==> src/rtl/mul_div_unit_if.sv <==
// Request/response bundle between the EX-stage controller and the multiply/divide unit.
// The master drives the operation request; the slave returns status and the HI/LO registers.
interface mul_div_unit_if;
    logic        start;
    logic [2:0]  md_op;
    logic [31:0] A;
    logic [31:0] B;
    logic        abort;
    logic        busy;
    logic        done;
    logic [31:0] hi;
    logic [31:0] lo;

    modport master (
        output start, md_op, A, B, abort,
        input  busy, done, hi, lo
    );

    modport slave (
        input  start, md_op, A, B, abort,
        output busy, done, hi, lo
    );
endinterface

==> src/rtl/mul_div_unit.sv <==
// Iterative MULT/MULTU/DIV/DIVU unit owning the architectural HI/LO registers.
// Magnitudes are processed one bit per cycle for 32 cycles; signs are applied in a final FIX cycle.
module mul_div_unit #(
    parameter int W = 32
) (
    input  logic           clk,
    input  logic           rst,
    mul_div_unit_if.slave  bus
);
    typedef enum logic [1:0] {
        IDLE = 2'd0,
        CALC = 2'd1,
        FIX  = 2'd2
    } state_t;

    localparam logic [2:0] OP_MULT  = 3'b001;
    localparam logic [2:0] OP_MULTU = 3'b010;
    localparam logic [2:0] OP_DIV   = 3'b011;
    localparam logic [2:0] OP_DIVU  = 3'b100;
    localparam logic [2:0] OP_MTHI  = 3'b101;
    localparam logic [2:0] OP_MTLO  = 3'b110;

    state_t         state_q, state_d;
    logic [4:0]     cnt_q, cnt_d;
    logic [W-1:0]   acc_q, acc_d;       // product high half / partial remainder
    logic [W-1:0]   mq_q, mq_d;         // multiplier / dividend shifting into quotient
    logic [W-1:0]   opnd_q, opnd_d;     // |multiplicand| or |divisor|
    logic [W-1:0]   a_orig_q, a_orig_d;
    logic           is_div_q, is_div_d;
    logic           neg_res_q, neg_res_d;
    logic           neg_rem_q, neg_rem_d;
    logic           div0_q, div0_d;
    logic [W-1:0]   hi_q, hi_d;
    logic [W-1:0]   lo_q, lo_d;
    logic           done_q, done_d;

    logic           op_signed;
    logic           op_div;
    logic [W-1:0]   a_mag;
    logic [W-1:0]   b_mag;
    logic [W:0]     mul_sum;
    logic [W:0]     rem_shift;
    logic [W:0]     rem_diff;
    logic [2*W-1:0] prod_mag;
    logic [2*W-1:0] prod_fix;
    logic [W-1:0]   quot_fix;
    logic [W-1:0]   rem_fix;

    assign op_signed = (bus.md_op == OP_MULT) || (bus.md_op == OP_DIV);
    assign op_div    = (bus.md_op == OP_DIV)  || (bus.md_op == OP_DIVU);
    // 2^31 negates to itself and is then read as an unsigned magnitude
    assign a_mag     = (op_signed && bus.A[W-1]) ? (~bus.A + 1'b1) : bus.A;
    assign b_mag     = (op_signed && bus.B[W-1]) ? (~bus.B + 1'b1) : bus.B;

    assign mul_sum   = mq_q[0] ? ({1'b0, acc_q} + {1'b0, opnd_q}) : {1'b0, acc_q};
    assign rem_shift = {acc_q, mq_q[W-1]};
    assign rem_diff  = rem_shift - {1'b0, opnd_q};

    assign prod_mag  = {acc_q, mq_q};
    assign prod_fix  = neg_res_q ? (~prod_mag + 1'b1) : prod_mag;
    assign quot_fix  = neg_res_q ? (~mq_q + 1'b1) : mq_q;
    assign rem_fix   = neg_rem_q ? (~acc_q + 1'b1) : acc_q;

    always_comb begin
        state_d   = state_q;
        cnt_d     = cnt_q;
        acc_d     = acc_q;
        mq_d      = mq_q;
        opnd_d    = opnd_q;
        a_orig_d  = a_orig_q;
        is_div_d  = is_div_q;
        neg_res_d = neg_res_q;
        neg_rem_d = neg_rem_q;
        div0_d    = div0_q;
        hi_d      = hi_q;
        lo_d      = lo_q;
        done_d    = 1'b0;

        case (state_q)
            IDLE: begin
                if (bus.start && !bus.abort) begin
                    case (bus.md_op)
                        OP_MULT, OP_MULTU, OP_DIV, OP_DIVU: begin
                            state_d   = CALC;
                            cnt_d     = '0;
                            acc_d     = '0;
                            mq_d      = op_div ? a_mag : b_mag;
                            opnd_d    = op_div ? b_mag : a_mag;
                            a_orig_d  = bus.A;
                            is_div_d  = op_div;
                            neg_res_d = op_signed && (bus.A[W-1] ^ bus.B[W-1]);
                            neg_rem_d = op_signed && bus.A[W-1];
                            div0_d    = op_div && (bus.B == '0);
                        end
                        OP_MTHI: hi_d = bus.A;
                        OP_MTLO: lo_d = bus.A;
                        default: ;
                    endcase
                end
            end
            CALC: begin
                if (bus.abort) begin
                    state_d = IDLE;
                end else begin
                    if (is_div_q) begin
                        if (!rem_diff[W]) begin
                            acc_d = rem_diff[W-1:0];
                            mq_d  = {mq_q[W-2:0], 1'b1};
                        end else begin
                            acc_d = rem_shift[W-1:0];
                            mq_d  = {mq_q[W-2:0], 1'b0};
                        end
                    end else begin
                        acc_d = mul_sum[W:1];
                        mq_d  = {mul_sum[0], mq_q[W-1:1]};
                    end
                    cnt_d = cnt_q + 5'd1;
                    if (cnt_q == 5'd31) begin
                        state_d = FIX;
                    end
                end
            end
            FIX: begin
                state_d = IDLE;
                if (!bus.abort) begin
                    done_d = 1'b1;
                    if (!is_div_q) begin
                        hi_d = prod_fix[2*W-1:W];
                        lo_d = prod_fix[W-1:0];
                    end else if (div0_q) begin
                        hi_d = a_orig_q;
                        lo_d = '1;
                    end else begin
                        hi_d = rem_fix;
                        lo_d = quot_fix;
                    end
                end
            end
            default: state_d = IDLE;
        endcase
    end

    always_ff @(posedge clk or posedge rst) begin
        if (rst) begin
            state_q   <= IDLE;
            cnt_q     <= '0;
            acc_q     <= '0;
            mq_q      <= '0;
            opnd_q    <= '0;
            a_orig_q  <= '0;
            is_div_q  <= 1'b0;
            neg_res_q <= 1'b0;
            neg_rem_q <= 1'b0;
            div0_q    <= 1'b0;
            hi_q      <= '0;
            lo_q      <= '0;
            done_q    <= 1'b0;
        end else begin
            state_q   <= state_d;
            cnt_q     <= cnt_d;
            acc_q     <= acc_d;
            mq_q      <= mq_d;
            opnd_q    <= opnd_d;
            a_orig_q  <= a_orig_d;
            is_div_q  <= is_div_d;
            neg_res_q <= neg_res_d;
            neg_rem_q <= neg_rem_d;
            div0_q    <= div0_d;
            hi_q      <= hi_d;
            lo_q      <= lo_d;
            done_q    <= done_d;
        end
    end

    assign bus.busy = (state_q != IDLE);
    assign bus.done = done_q;
    assign bus.hi   = hi_q;
    assign bus.lo   = lo_q;
endmodule

==> src/flat_wrapper.sv <==
// flat-port wrapper written by rule: the top's interface ports become plain ports
module mul_div_unit_flat 
#(
    parameter int W = 32
)
  (clk, rst, bus_start, bus_md_op, bus_A, bus_B, bus_abort, bus_busy, bus_done, bus_hi, bus_lo);
  mul_div_unit_if bus_i ();
  input  logic clk;
  input  logic rst;
  input wire logic [$bits(bus_i.start)-1:0] bus_start;
  input wire logic [$bits(bus_i.md_op)-1:0] bus_md_op;
  input wire logic [$bits(bus_i.A)-1:0] bus_A;
  input wire logic [$bits(bus_i.B)-1:0] bus_B;
  input wire logic [$bits(bus_i.abort)-1:0] bus_abort;
  output wire logic [$bits(bus_i.busy)-1:0] bus_busy;
  output wire logic [$bits(bus_i.done)-1:0] bus_done;
  output wire logic [$bits(bus_i.hi)-1:0] bus_hi;
  output wire logic [$bits(bus_i.lo)-1:0] bus_lo;
  assign bus_i.start = bus_start;
  assign bus_i.md_op = bus_md_op;
  assign bus_i.A = bus_A;
  assign bus_i.B = bus_B;
  assign bus_i.abort = bus_abort;
  assign bus_busy = bus_i.busy;
  assign bus_done = bus_i.done;
  assign bus_hi = bus_i.hi;
  assign bus_lo = bus_i.lo;
  mul_div_unit #(.W(W)) u_core (.clk(clk), .rst(rst), .bus(bus_i));
endmodule
==> config.mk <==
export PLATFORM = ihp-sg13g2
export DESIGN_NAME = mul_div_unit_flat
export DESIGN_NICKNAME = d
export VERILOG_FILES = /design/src/rtl/mul_div_unit_if.sv /design/src/rtl/mul_div_unit.sv /design/src/flat_wrapper.sv
export SDC_FILE = /design/constraint.sdc
export NUM_CORES = 1
export LEC_CHECK = 0
export BUFFER_PORTS_ARGS = -buffer_cell sg13g2_buf_2
export CAP_MARGIN = 20
export CORE_MARGIN = 20
export CORE_UTILIZATION = 50
export DETAILED_ROUTE_END_ITERATION = 16
export HOLD_SLACK_MARGIN = 0.12
export PLACE_DENSITY_LB_ADDON = 0.15
export SYNTH_ARGS = -nofsm -noshare
export SYNTH_HDL_FRONTEND = slang
export SYNTH_SLANG_ARGS = --single-unit
export TNS_END_PERCENT = 10
==> constraint.sdc <==
create_clock -name clk -period 10.3 [get_ports clk]
set_clock_uncertainty 0.1 [all_clocks]
set_input_delay 2.06 -clock clk [delete_from_list [all_inputs] [get_ports clk]]
set_output_delay 2.06 -clock clk [all_outputs]
set_load 0.01 [all_outputs]
Word-level counts from Yosys, hierarchy flattened. Cells that the tools add are included.

Bitwise gates (word level): 6. Mux-type cells: 43. Reduce and logical (&&, ||, !) cells: 19. Add/sub/neg operators: 8. Equal/unequal tests: 16.

Operator list (count): $mux W32 (25); $pmux W32 S2 (4); $add A32 B1 Y32 const B (4); $not A32 Y32 (4); $add A64 B1 Y64 const B (1); $mux W64 (1); $not A64 Y64 (1); $add A32 B32 Y33 (1); $mux W33 (1); $sub A33 B32 Y33 (1); $logic_not A32 Y1 (1); $mux W5 (3); $reduce_and A4 Y1 (3); $ne A2 B2 Y1 const B (5); $pmux W5 S2 (1); $eq A3 B3 Y1 const B (3); $mux W2 (4); $eq A3 B2 Y1 const B (2); $reduce_and A3 Y1 (2); $reduce_bool A2 Y1 (3); $add A5 B1 Y5 const B (1); $eq A5 B5 Y1 const B (1); $logic_and A1 B1 Y1 (5); $pmux W2 S2 (1); other kinds (11) (14).

Register bits: 204. Word-level logic and storage cells: 105. Output and inout port bits: 66.

Logic depth before layout (Yosys ltp). Gate-level depths: netlist (run 1).

Word-level depth: 8. Gate-level depth with buffers: 23. Mapped depth without buffers: 15.

Worst setup path after synthesis (run 1). OpenSTA, ideal clock, no wires.

Path type: in2reg. Start: input port bus_B[0]. End: register u_core.mq_q[31]. Stages on the path: 18. Arrival: 4.210 ns. Library setup time: 0.118 ns. Path slack: 5.872 ns. Path through: buf_2 nor4_1 and4_1 nand2b_1 or3_1 buf_2 or4_1 buf_1 nor3_2 nand3b_1 buf_2 nor4_1 nand2b_1 nor4_1 nand2b_1 a221oi_1 a21oi_1 mux2_1.

Cells in the longest elaborated chain, start to end: 7.

RTL lines: start, declared (line flat_wrapper.sv:13) `input wire logic [$bits(bus_i.B)-1:0] bus_B;`; $not A32 Y32 (line mul_div_unit.sv:53) `assign b_mag = (op_signed && bus.B[W-1]) ? (~bus.B + 1'b1) : bus.B;`; $add A32 B1 Y32 (line mul_div_unit.sv:53); $mux W32 (line mul_div_unit.sv:53); $mux W32 (line mul_div_unit.sv:87) `mq_d = op_div ? a_mag : b_mag;`; $mux W32 (line mul_div_unit.sv:82) `case (bus.md_op)`; $mux W32 (line mul_div_unit.sv:81) `if (bus.start && !bus.abort) begin`; $pmux W32 S2 (line mul_div_unit.sv:79) `case (state_q)`; end signal, assigned (line mul_div_unit.sv:162) `mq_q <= mq_d;`; end, declared (line mul_div_unit.sv:26) `logic [W-1:0] mq_q, mq_d;`.

No other way between the ends. The select of a mux whose other input is x is not followed. A chain may end at the register's enable or synchronous reset.

Worst setup path after layout (run 1).
Start: input port bus_A[1]. End: register u_core.mq_q[29].

Cells in the longest elaborated chain, start to end: 7.

RTL lines: start, declared (line flat_wrapper.sv:12) `input wire logic [$bits(bus_i.A)-1:0] bus_A;`; $not A32 Y32 (line mul_div_unit.sv:52) `assign a_mag = (op_signed && bus.A[W-1]) ? (~bus.A + 1'b1) : bus.A;`; $add A32 B1 Y32 (line mul_div_unit.sv:52); $mux W32 (line mul_div_unit.sv:52); $mux W32 (line mul_div_unit.sv:87); $mux W32 (line mul_div_unit.sv:82); $mux W32 (line mul_div_unit.sv:81); $pmux W32 S2 (line mul_div_unit.sv:79).

No other way between the ends. The select of a mux whose other input is x is not followed.

==> run metrics, run 1 <==
outcome=finished clean; antenna cells=0; RSZ-0062 raised after global routing=no; worst r2r src=u_core.mq_q[1]; cell count after placement=around 2500; Yosys Warn Count=1; Seq cells post-synth=~200; clock latency on the worst-skew pair=~0.32 ns; TritonCTS clock tree=done; Initial DRT Pass Iterations=5; first-pass GRT wire length=between 100000 and 150000 um; RR Endpoint=u_core.bus.hi[3]; hold path startpoint=u_core.bus.hi[0]; drt first-iter violations=1183; Fin Hold WS=between 0.15 and 0.2 ns; total power draw=roughly 0.0038 W; # H-tree levels=2; Yosys cell types=33; Max Root-Sink Buffers=3; share of the synthesized area in the top cell type=between 30% and 40%; vias per inst=between 6 and 7; DIE WIDTH=~290 um; largest net degree at the start of global routing=9; Cell Count, Final, Fillers Out=~2600; DR top layer=Metal5; vias in the first global route=16900; WL Metal2=around 40000 um; Syn Area/Cell=12.7 um^2; Metal4 wire len=4270 um; Hold Path Cell Cnt=2; Final nets=roughly 2600; GP Congestion=between 0.5 and 0.6; Crit. End Element=flop; R2R depth=17; IO Count=approximately 140; I/O Buffers=136; Register-to-Register Setup Slack=6.37 ns; Synth area leaders=dfrbpq_1 32%, o21ai_1 9.0%, xnor2_1 7.0%, nand2_1 6.9%, a21oi_1 6.1%; post-DP HPWL=roughly 67000 um; Tightest Hold Check Type=flop to flop; slew at the pin with the worst max-slew slack=0.546 ns; synthesized area=0.0314 mm^2; CP required=10.38 ns; PD cells=roughly 110 mW/mm^2; Avg WL per Cell=approximately 32 um; layout cell share with drive strength beyond 1=under 10%; cell row count=65; Leak Pwr=1910 nW; clock slew at reported path FFs=around 0.030 ns; total grt overflow=0; Max-Cap Viols=0; Final min period=4.65 ns; Setup violations, final=0; Most used DFF post-synth=dfrbpq_1; root buf cell=buf_8; endpoints failing hold=0; PostCTS Resize Cnt=0; Final Max Slew Viols=0; Area Growth Syn to Fin=5.81%; VDD IR max=just over 2 mV; fmax=between 200 and 250 MHz; Synth area leader=dfrbpq_1; max_slew headroom=78.2%; CTS sink cnt=204; antenna violations before repair=0; Hold-fix buffers, CTS=0; CP startpoint=bus_A[1]; Worst Hold Path EP=u_core.bus.hi[0]; total track usage=12.4%; Syn Nets=2542; setup bufs post-CTS=0; well tap count=0; Remaining DRCs=0; Syn Inst Count=2471; total number of vias=~18000; Starting Density=51.1%; critical path peak fanout=6; Setup CP Type=primary input to flop; Tcrit/Tclk final=a little under half; register area share after synthesis=about a third; CTS buffer count=31; # fillers=3608; WL Metal3=38000 um; full die area=around 0.084 mm^2; total routed wirelength=slightly above 80000 um; Core Box Area=about 0.061 mm^2; crit start category=primary input; pins over their fanout limit=0; Final TNS setup=0 ns; worst endpoint data arrival time=4.73 ns; Routed Antenna Nets=0; chip height=slightly below 300 um
report_power, final:
| group | total (W) | switching [W] | internal (W) |
|---|---|---|---|
| Clock | 0.000680 | 0.000250 | 0.000429 |
| Sequential | 0.00160 | 0.000190 | 0.00141 |
| Combinational | 0.00149 | 0.000901 | 0.000592 |
logic make-up (layout without fill, tap and decap cells):
kind of cell,Yosys count,in the layout,synth area share (%)
xor+xnor,200,200,9.24
mux,51,51,2.95
compound gates,656,656,20.3
buf+inv,414,505,9.78
flops,204,204,31.8
simple gates,946,946,25.9
worst max path at each step:
stage	to	slack (ns)	cells after the start
after floorplan	u_core.a_orig_q[0]	4.47	1
after global placement	u_core.mq_q[31]	5.51	15
after detailed placement	u_core.mq_q[31]	5.39	15
after CTS	u_core.mq_q[31]	5.72	15
after global routing	u_core.mq_q[31]	5.38	15
final	u_core.mq_q[29]	5.65	16
worst max-delay path: stages:
cell and delay [ns]:
buf_2 0.10, nor4_2 0.21, nand4_1 0.28, nor4_2 0.28, nand4_1 0.32, nor3_2 0.17
nand3_1 0.23, nor4_2 0.16, nand2_1 0.14, nor4_2 0.23, a21oi_1 0.13, xor2_1 0.11
nor2_1 0.05, a21oi_1 0.08, a21oi_1 0.08, o21ai_1 0.10
cells in the final DEF (no fill, tap or decap), types with 15 or more instances in the layout:
cell	synthesis	final
a21oi_1	211	211
a21o_1	27	27
xnor2_1	151	151
and2_1	27	27
o21ai_1	313	313
nand3b_1	16	16
or2_1	26	26
buf_1	262	243
nand2_1	298	298
nor3_1	83	83
buf_16	0	28
nand4_1	38	38
buf_2	42	136
a221oi_1	39	39
or3_1	15	15
a22oi_1	66	66
nand3_1	83	83
dfrbpq_1	204	204
nor2_1	218	218
inv_1	92	92
mux2_1	51	51
nand2b_1	55	55
xor2_1	49	49
nor2b_1	27	27
nor4_1	18	18
synthesized netlist by cell type (all sizes together), types with 16 or more instances:
master and number:
a21o 27, nor2 218, o21ai 313, and2 27
nand2b 57, xnor2 151, nand3 83, a21oi 211
a221oi 39, nand3b 16, nor2b 27, dfrbpq 204
nand4 38, inv 92, buf 322, nor4 26
nand2 299, a22oi 66, xor2 49, or2 26
nor3 88, mux2 51
sequential cells by signal, indices dropped and copies added (netlist names):
| signal | cells |
|---|---|
| u_core.a_orig_q | 32 |
| u_core.acc_q | 32 |
| u_core.bus.hi | 32 |
| u_core.bus.lo | 32 |
| u_core.mq_q | 32 |
| u_core.opnd_q | 32 |
| u_core.cnt_q | 5 |
| u_core.state_q | 2 |
| u_core.bus.done | 1 |
| u_core.div0_q | 1 |
| u_core.is_div_q | 1 |
| u_core.neg_rem_q | 1 |
| u_core.neg_res_q | 1 |
metal layers:
metal   track usage (%)  up-vias
Metal2             29.5     8475
Metal3             20.5      642
Metal1                -     8682
Metal4            0.467        8
Metal5                0        -
stage by stage:
stage | area [um^2] | worst slack, ns | util [%]
4_1_cts | 33200 | 5.72 | 54.1
2_1_floorplan | 31400 | 4.47 | -
3_5_place_dp | 31800 | 5.39 | 51.8
3_3_place_gp | 31800 | 5.51 | 51.8
5_1_grt | 33200 | 5.38 | 54.1
6_report | 33200 | 5.65 | 54.1
area by class of cell:
cell class	instances	area, um^2	share of cell area (%)
multi-input cells	1853	18300	55.2
flip-flops and latches	204	9990	30.1
repair buffers	379	3000	9.02
clock buffers	33	1390	4.18
inverters	92	501	1.51
clock inverters	1	10.9	0.0328
(Power assumes the default switching activity.)
==> inputs of run 2 (changes only) <==
--- a/config.mk
+++ b/config.mk
@@ -5,6 +5,7 @@
 export SDC_FILE = /design/constraint.sdc
 export NUM_CORES = 1
 export LEC_CHECK = 0
+export ABC_AREA = 1
 export BUFFER_PORTS_ARGS = -buffer_cell sg13g2_buf_2
 export CAP_MARGIN = 20
 export CORE_MARGIN = 20
==> constraint.sdc (replaced) <==
create_clock -name clk -period 4 [get_ports clk]
set_clock_uncertainty 0.1 [all_clocks]
set_input_delay 0.8 -clock clk [delete_from_list [all_inputs] [get_ports clk]]
set_output_delay 0.8 -clock clk [all_outputs]
set_load 0.01 [all_outputs]
==> run 2 against run 1 <==
Effect of this change: global-route usage is 0.099 points lower; wire length decreased by 0.95%; total power increased to 2.8 times the previous value; largest cell class unchanged; critical endpoint is now u_core.bus.lo[13]; via count increased by 4.6%; first-iteration DRC count increased by 17%; sequential share of layout area is 0.95 points lower; non-clock buffer count grew 103; critical path depth up 35.
==> run metrics, run 2 <==
outcome=finished clean; Area Growth Syn to Fin=11.5%; worst endpoint data arrival time=4.05 ns; net load switching power=about 0.0040 W; antenna violations before repair=0; Max Root-Sink Buffers=3; total track usage=between 10% and 20%; well tap count=0; Core Box Area=approximately 0.060 mm^2; CTS sink cnt=around 200; Tcrit/Tclk final=99.2%; Tightest Hold Check Type=flop to flop; Initial DRT Pass Iterations=5; first-pass GRT wire length=between 100000 and 150000 um; # fillers=~3500; Yosys Warn Count=1; GP Congestion=about 0.52; Synth area leader=dfrbpq_1; VDD IR max=9.66 mV; I/O Buffers=approximately 140; max_slew headroom=approximately three quarters; CTS buffer count=31; register area share after synthesis=around 32%; area post-placement=0.0323 mm^2; Metal4 wire len=approximately 4400 um; Syn Inst Count=about 2600; Leak Pwr=roughly 1800 nW; chip height=between 200 and 300 um; crit start category=flop; Syn Nets=about 2700; max incr delay on CP=approximately 0.19 ns; total routed wirelength=between 80000 and 90000 um; vias in the first global route=between 15000 and 20000; synthesized area=around 0.031 mm^2; commonest non-fill, non-tap cells in the layout=428 x nand2_1, 327 x buf_1, 294 x o21ai_1; Remaining DRCs=0; Most used DFF post-synth=dfrbpq_1; Hold-fix buffers, CTS=0; # H-tree levels=2; clock power share=about 17%; critical path peak fanout=3; top-count cell post-synth=nand2_1; most common cell after layout, fill and taps aside=nand2_1; DIE WIDTH=between 200 and 300 um; buffer and inverter count on the worst path=37; vias per inst=roughly 6.4; Fin Hold WS=0.196 ns; fmax=between 200 and 300 MHz; Final Max Slew Viols=0; most used cell, CP=buf_1; clock latency on the worst-skew pair=0.32 ns; share of the synthesized area in the top cell type=between 30% and 40%; cell count after placement=between 2000 and 3000; cell row count=64; IO Count=~140; Cell Count, Final, Fillers Out=about 2900; endpoints failing hold=0; Setup CP Type=flop to flop; total grt overflow=0; root buf cell=buf_8; critical path's top delay family=buffers and inverters; WL Metal3=37900 um; Crit. End Element=flop; Critical Path Slowest Stage Cell=dfrbpq_2; WL Metal2=around 39000 um; Syn Area/Cell=11.7 um^2; Register-to-Register Setup Slack=0.03 ns; Avg WL per Cell=between 20 and 30 um; post-DP HPWL=65900 um; largest net degree at the start of global routing=9; Final nets=around 3000; TritonCTS clock tree=done; share of power burned in registers=~40%; PD cells=308 mW/mm^2; Seq cells post-synth=between 200 and 250; Synth area leaders=dfrbpq_1 32%, nand2_1 10%, o21ai_1 8.7%, a21oi_1 8.4%, nand3_1 6.0%; drt first-iter violations=about 1400; Setup violations, final=0; Max-Cap Viols=0; Starting Density=approximately half; clock slew at reported path FFs=0.03 ns; total number of vias=18600; pins over their fanout limit=0; RSZ-0062 raised after global routing=yes; Routed Antenna Nets=0; commonest cells in the netlist=439 x nand2_1, 294 x o21ai_1, 288 x inv_1; full die area=around 0.083 mm^2; antenna cells=0; fin area=about 0.034 mm^2; CP required=4.09 ns; Final min period=between 3 and 4 ns; Int Pwr=around 0.0066 W; combinational share of power=a little over two fifths; Switching Share=a little under two fifths; layout cell share with drive strength beyond 1=around a tenth; slew at the pin with the worst max-slew slack=around 0.65 ns; Yosys cell types=35
[run 2: area by class of cell]
class | instances | area, um^2 | share of cell area (%)
timing repair buffer | 482 | 3910 | 11.4
clock buffer | 33 | 1390 | 4.04
multi-input combinational | 1881 | 17300 | 50.3
clock inverter | 1 | 10.9 | 0.0317
inverter | 307 | 1740 | 5.08
sequential | 204 | 10000 | 29.1
[run 2: kinds of logic after synthesis]
logic type             share of synthesized area [%]
AO/OA/AOI/OAI                                   23.1
XOR/XNOR                                        5.13
buffers and inverters                           11.9
flip-flops                                      32.4
multiplexers                                   0.353
AND/OR/NAND/NOR                                 27.1
[run 2: worst reg2reg max path: cells and delay by family, from the launching register on]
kind,cells,stage delay (ns)
flip-flops,1,0.19
buffers and inverters,37,2.37
AO/OA/AOI/OAI,2,0.16
AND/OR/NAND/NOR,12,1.00
[run 2: path summary, 6_finish.rpt]
check | start | endpoint | cells after the start
setup / recovery | u_core.mq_q[0] | u_core.bus.lo[13] | 51
hold / removal | u_core.bus.lo[8] | u_core.bus.lo[8] | 2
setup reg to reg | u_core.mq_q[0] | u_core.bus.lo[13] | 51
hold reg to reg | u_core.bus.lo[8] | u_core.bus.lo[8] | 2
max in group asynchronous | rst | u_core.a_orig_q[4] | 6
min in group asynchronous | rst | u_core.mq_q[28] | 2
[run 2: per-stage QoR]
step / TNS [ns] / util, % / power, W / setup slack, ns
floorplan: 0 / - / 0.00731 / 0.222
detailed placement: -1.40 / 53.9 / 0.00860 / -0.218
global placement: -0.722 / 53.9 / 0.00850 / -0.144
CTS: 0 / 56.3 / 0.0104 / 0.0840
global route: -5.87 / 57.3 / 0.0112 / -0.256
finish: 0 / 57.3 / 0.0106 / 0.0327
[run 2: power groups by stage]
stage          Sequential, W  Combinational (W)  Clock [W]
2_1_floorplan        0.00399            0.00332          0
3_3_place_gp         0.00421            0.00428          0
3_5_place_dp         0.00423            0.00437          0
4_1_cts              0.00421            0.00440    0.00175
5_1_grt              0.00429            0.00511    0.00183
6_report             0.00422            0.00461    0.00175
[run 2: repair_timing]
item | 4_1_cts | 5_1_grt
gates resized for setup | 0 | 55
endpoints found under the setup margin | 1 | 74
setup buffers | 1 | 55
pin swaps | 0 | 23
[run 2: metal layers]
metal   share of wire (%)  vias to the layer above  global-route usage [%]
Metal2                 48                     8546                    29.1
Metal4                5.3                        2                  0.0308
Metal1                  -                     9364                       -
Metal3                 46                      707                    20.8
Metal5              0.018                        -                       0
==> inputs of run 3 (changes only) <==
--- a/config.mk
+++ b/config.mk
@@ -8,7 +8,7 @@
 export ABC_AREA = 1
 export BUFFER_PORTS_ARGS = -buffer_cell sg13g2_buf_2
 export CAP_MARGIN = 20
-export CORE_MARGIN = 20
+export CORE_ASPECT_RATIO = 1.75
 export CORE_UTILIZATION = 50
 export DETAILED_ROUTE_END_ITERATION = 16
 export HOLD_SLACK_MARGIN = 0.12
==> run 3 against run 2 <==
Effect of this change: the run now ends with setup timing unresolved; register-to-register slack worse by 0.04 ns; critical path depth decreased by 7; die area fell by 2.6%; cell area increased by 1.0%; critical path type unchanged; sequential cell count stayed put; first-iteration DRC count grew 18%; wire length grew 1.1%; total power increased by 2.7%.
==> run metrics, run 3 (same netlist as run 2, synthesis figures left out) <==
Register-to-Register Setup Slack=-0.003 ns; DIE WIDTH=around 220 um; post-DP HPWL=just under 70000 um; VDD IR max=~16 mV; PD cells=about 310 mW/mm^2; Setup CP Type=flop to flop; total track usage=13.1%; max_slew headroom=about three quarters; IO Count=approximately 140; Tcrit/Tclk final=100%; Worst Hold Path EP=u_core.bus.hi[17]; worst r2r src=u_core.mq_q[1]; Final nets=2994; total number of vias=between 15000 and 20000; Max Root-Sink Buffers=3; CTS buffer count=31; max incr delay on CP=approximately 0.19 ns; GP Congestion=slightly above 0.5; total routed wirelength=just over 80000 um; Max-Cap Viols=0; layout cell share with drive strength beyond 1=a little over a tenth; first-pass GRT wire length=between 100000 and 150000 um; drt first-iter violations=between 1500 and 2000; total grt overflow=0; largest net degree at the start of global routing=9; CTS sink cnt=204; antenna violations before repair=0; Crit. End Element=flop; clock slew at reported path FFs=0.02 ns; RR Endpoint=u_core.bus.hi[23]; area post-placement=0.0325 mm^2; Final min period=~4 ns; crit start category=flop; Area Growth Syn to Fin=12.6%; root buf cell=buf_16; Critical Path Slowest Stage Cell=nand3_1; Setup violations, final=2; critical path peak fanout=7; outcome=complete, but fails checks; Tightest Hold Check Type=flop to flop; footprint of the multi-input gates=between 0.015 and 0.02 mm^2; Util after Layout=between 50% and 60%; Core Box Area=approximately 0.06 mm^2; Remaining DRCs=0; fmax=250 MHz; Avg WL per Cell=28.2 um; slew at the pin with the worst max-slew slack=about 0.61 ns; Metal4 wire len=around 6500 um; worst endpoint data arrival time=between 4 and 5 ns; endpoints failing hold=0; most common cell after layout, fill and taps aside=nand2_1; sequential cell area=approximately 0.01 mm^2; antenna cells=0; cell row count=between 80 and 90; Routed Antenna Nets=0; vias in the first global route=17700; final worst slack=-0.00299 ns; pins over their fanout limit=0; full die area=between 0.08 and 0.09 mm^2; R2R depth=44; Hold Path Cell Cnt=2; # H-tree levels=2; well tap count=0; fin area=0.0347 mm^2; Final Max Slew Viols=0; Initial DRT Pass Iterations=5; WL Metal3=about 34000 um; # fillers=approximately 3600; RSZ-0062 raised after global routing=yes; I/O Buffers=between 100 and 150; WL Metal2=between 40000 and 50000 um; hold path startpoint=u_core.bus.hi[17]; chip height=363 um; clock latency on the worst-skew pair=about 0.26 ns; commonest non-fill, non-tap cells in the layout=420 x nand2_1, 340 x buf_1, 294 x o21ai_1; Leak Pwr=about 1800 nW; vias per inst=roughly 6.6; most used cell, CP=nor2_2; failing checks=setup timing; TritonCTS clock tree=done; total power draw=0.0109 W; CP required=about 4.0 ns; Starting Density=50.6%
run 3: cell types whose count changed in the layout (fill, tap and decap cells not counted), sizes merged:
cell  delta
buf     +16
run 3: timing repair:
action,4_1_cts,5_1_grt
endpoints found under the setup margin,3,76
gates resized for setup,1,63
setup buffers,1,53
pin swaps,1,39
hold buffers,0,0
run 3: critical path: cells and delay by family, from the launching register on:
| family | cells | cell delay, ns |
|---|---|---|
| AND/OR/NAND/NOR | 26 | 2.50 |
| flip-flops | 1 | 0.18 |
| AO/OA/AOI/OAI | 5 | 0.43 |
| buffers and inverters | 13 | 0.60 |
run 3: per-stage QoR:
| step | std cells | hold slack, ns | setup slack, ns | TNS [ns] |
|---|---|---|---|---|
| after floorplan | 2631 | 0.172 | 0.222 | 0 |
| after global placement | 2837 | 0.184 | -0.128 | -0.591 |
| after detailed placement | 2837 | 0.188 | -0.142 | -0.677 |
| after CTS | 2872 | 0.200 | -0.000302 | -0.000302 |
| after global routing | 2924 | 0.210 | -0.277 | -9.16 |
| final | 2924 | 0.195 | -0.00299 | -0.00411 |
run 3: routing by layer:
metal | part of all wire [%] | global-route usage, %
Metal2 | 51 | 33.8
Metal3 | 41 | 19.4
Metal4 | 7.9 | 0.348
Metal5 | 0.093 | 0
run 3: worst max-delay path by stage:
stage	end	depth (start not counted)	startpoint	slack, ns
after floorplan	u_core.mq_q[31]	31	bus_B[1]	0.22
after global routing	u_core.bus.hi[1]	43	u_core.mq_q[1]	-0.28
final	u_core.bus.hi[23]	44	u_core.mq_q[1]	-0.003
after global placement	u_core.mq_q[31]	32	bus_B[1]	-0.13
after CTS	u_core.acc_q[0]	44	u_core.mq_q[31]	-0.0003
after detailed placement	u_core.mq_q[30]	32	bus_B[1]	-0.14
run 3: report_power, final:
| group | internal [W] | switching (W) | total [W] |
|---|---|---|---|
| Clock | 0.00120 | 0.000654 | 0.00186 |
| Sequential | 0.00374 | 0.000458 | 0.00420 |
| Combinational | 0.00187 | 0.00295 | 0.00481 |
run 3: layout make-up:
type / count / share of cell area [%]
Multi-Input combinational cell: 1881 / 49.9
Sequential cell: 204 / 28.8
Timing Repair Buffer: 498 / 11.9
Inverter: 307 / 5.05
Clock buffer: 33 / 4.31
Clock inverter: 1 / 0.0314
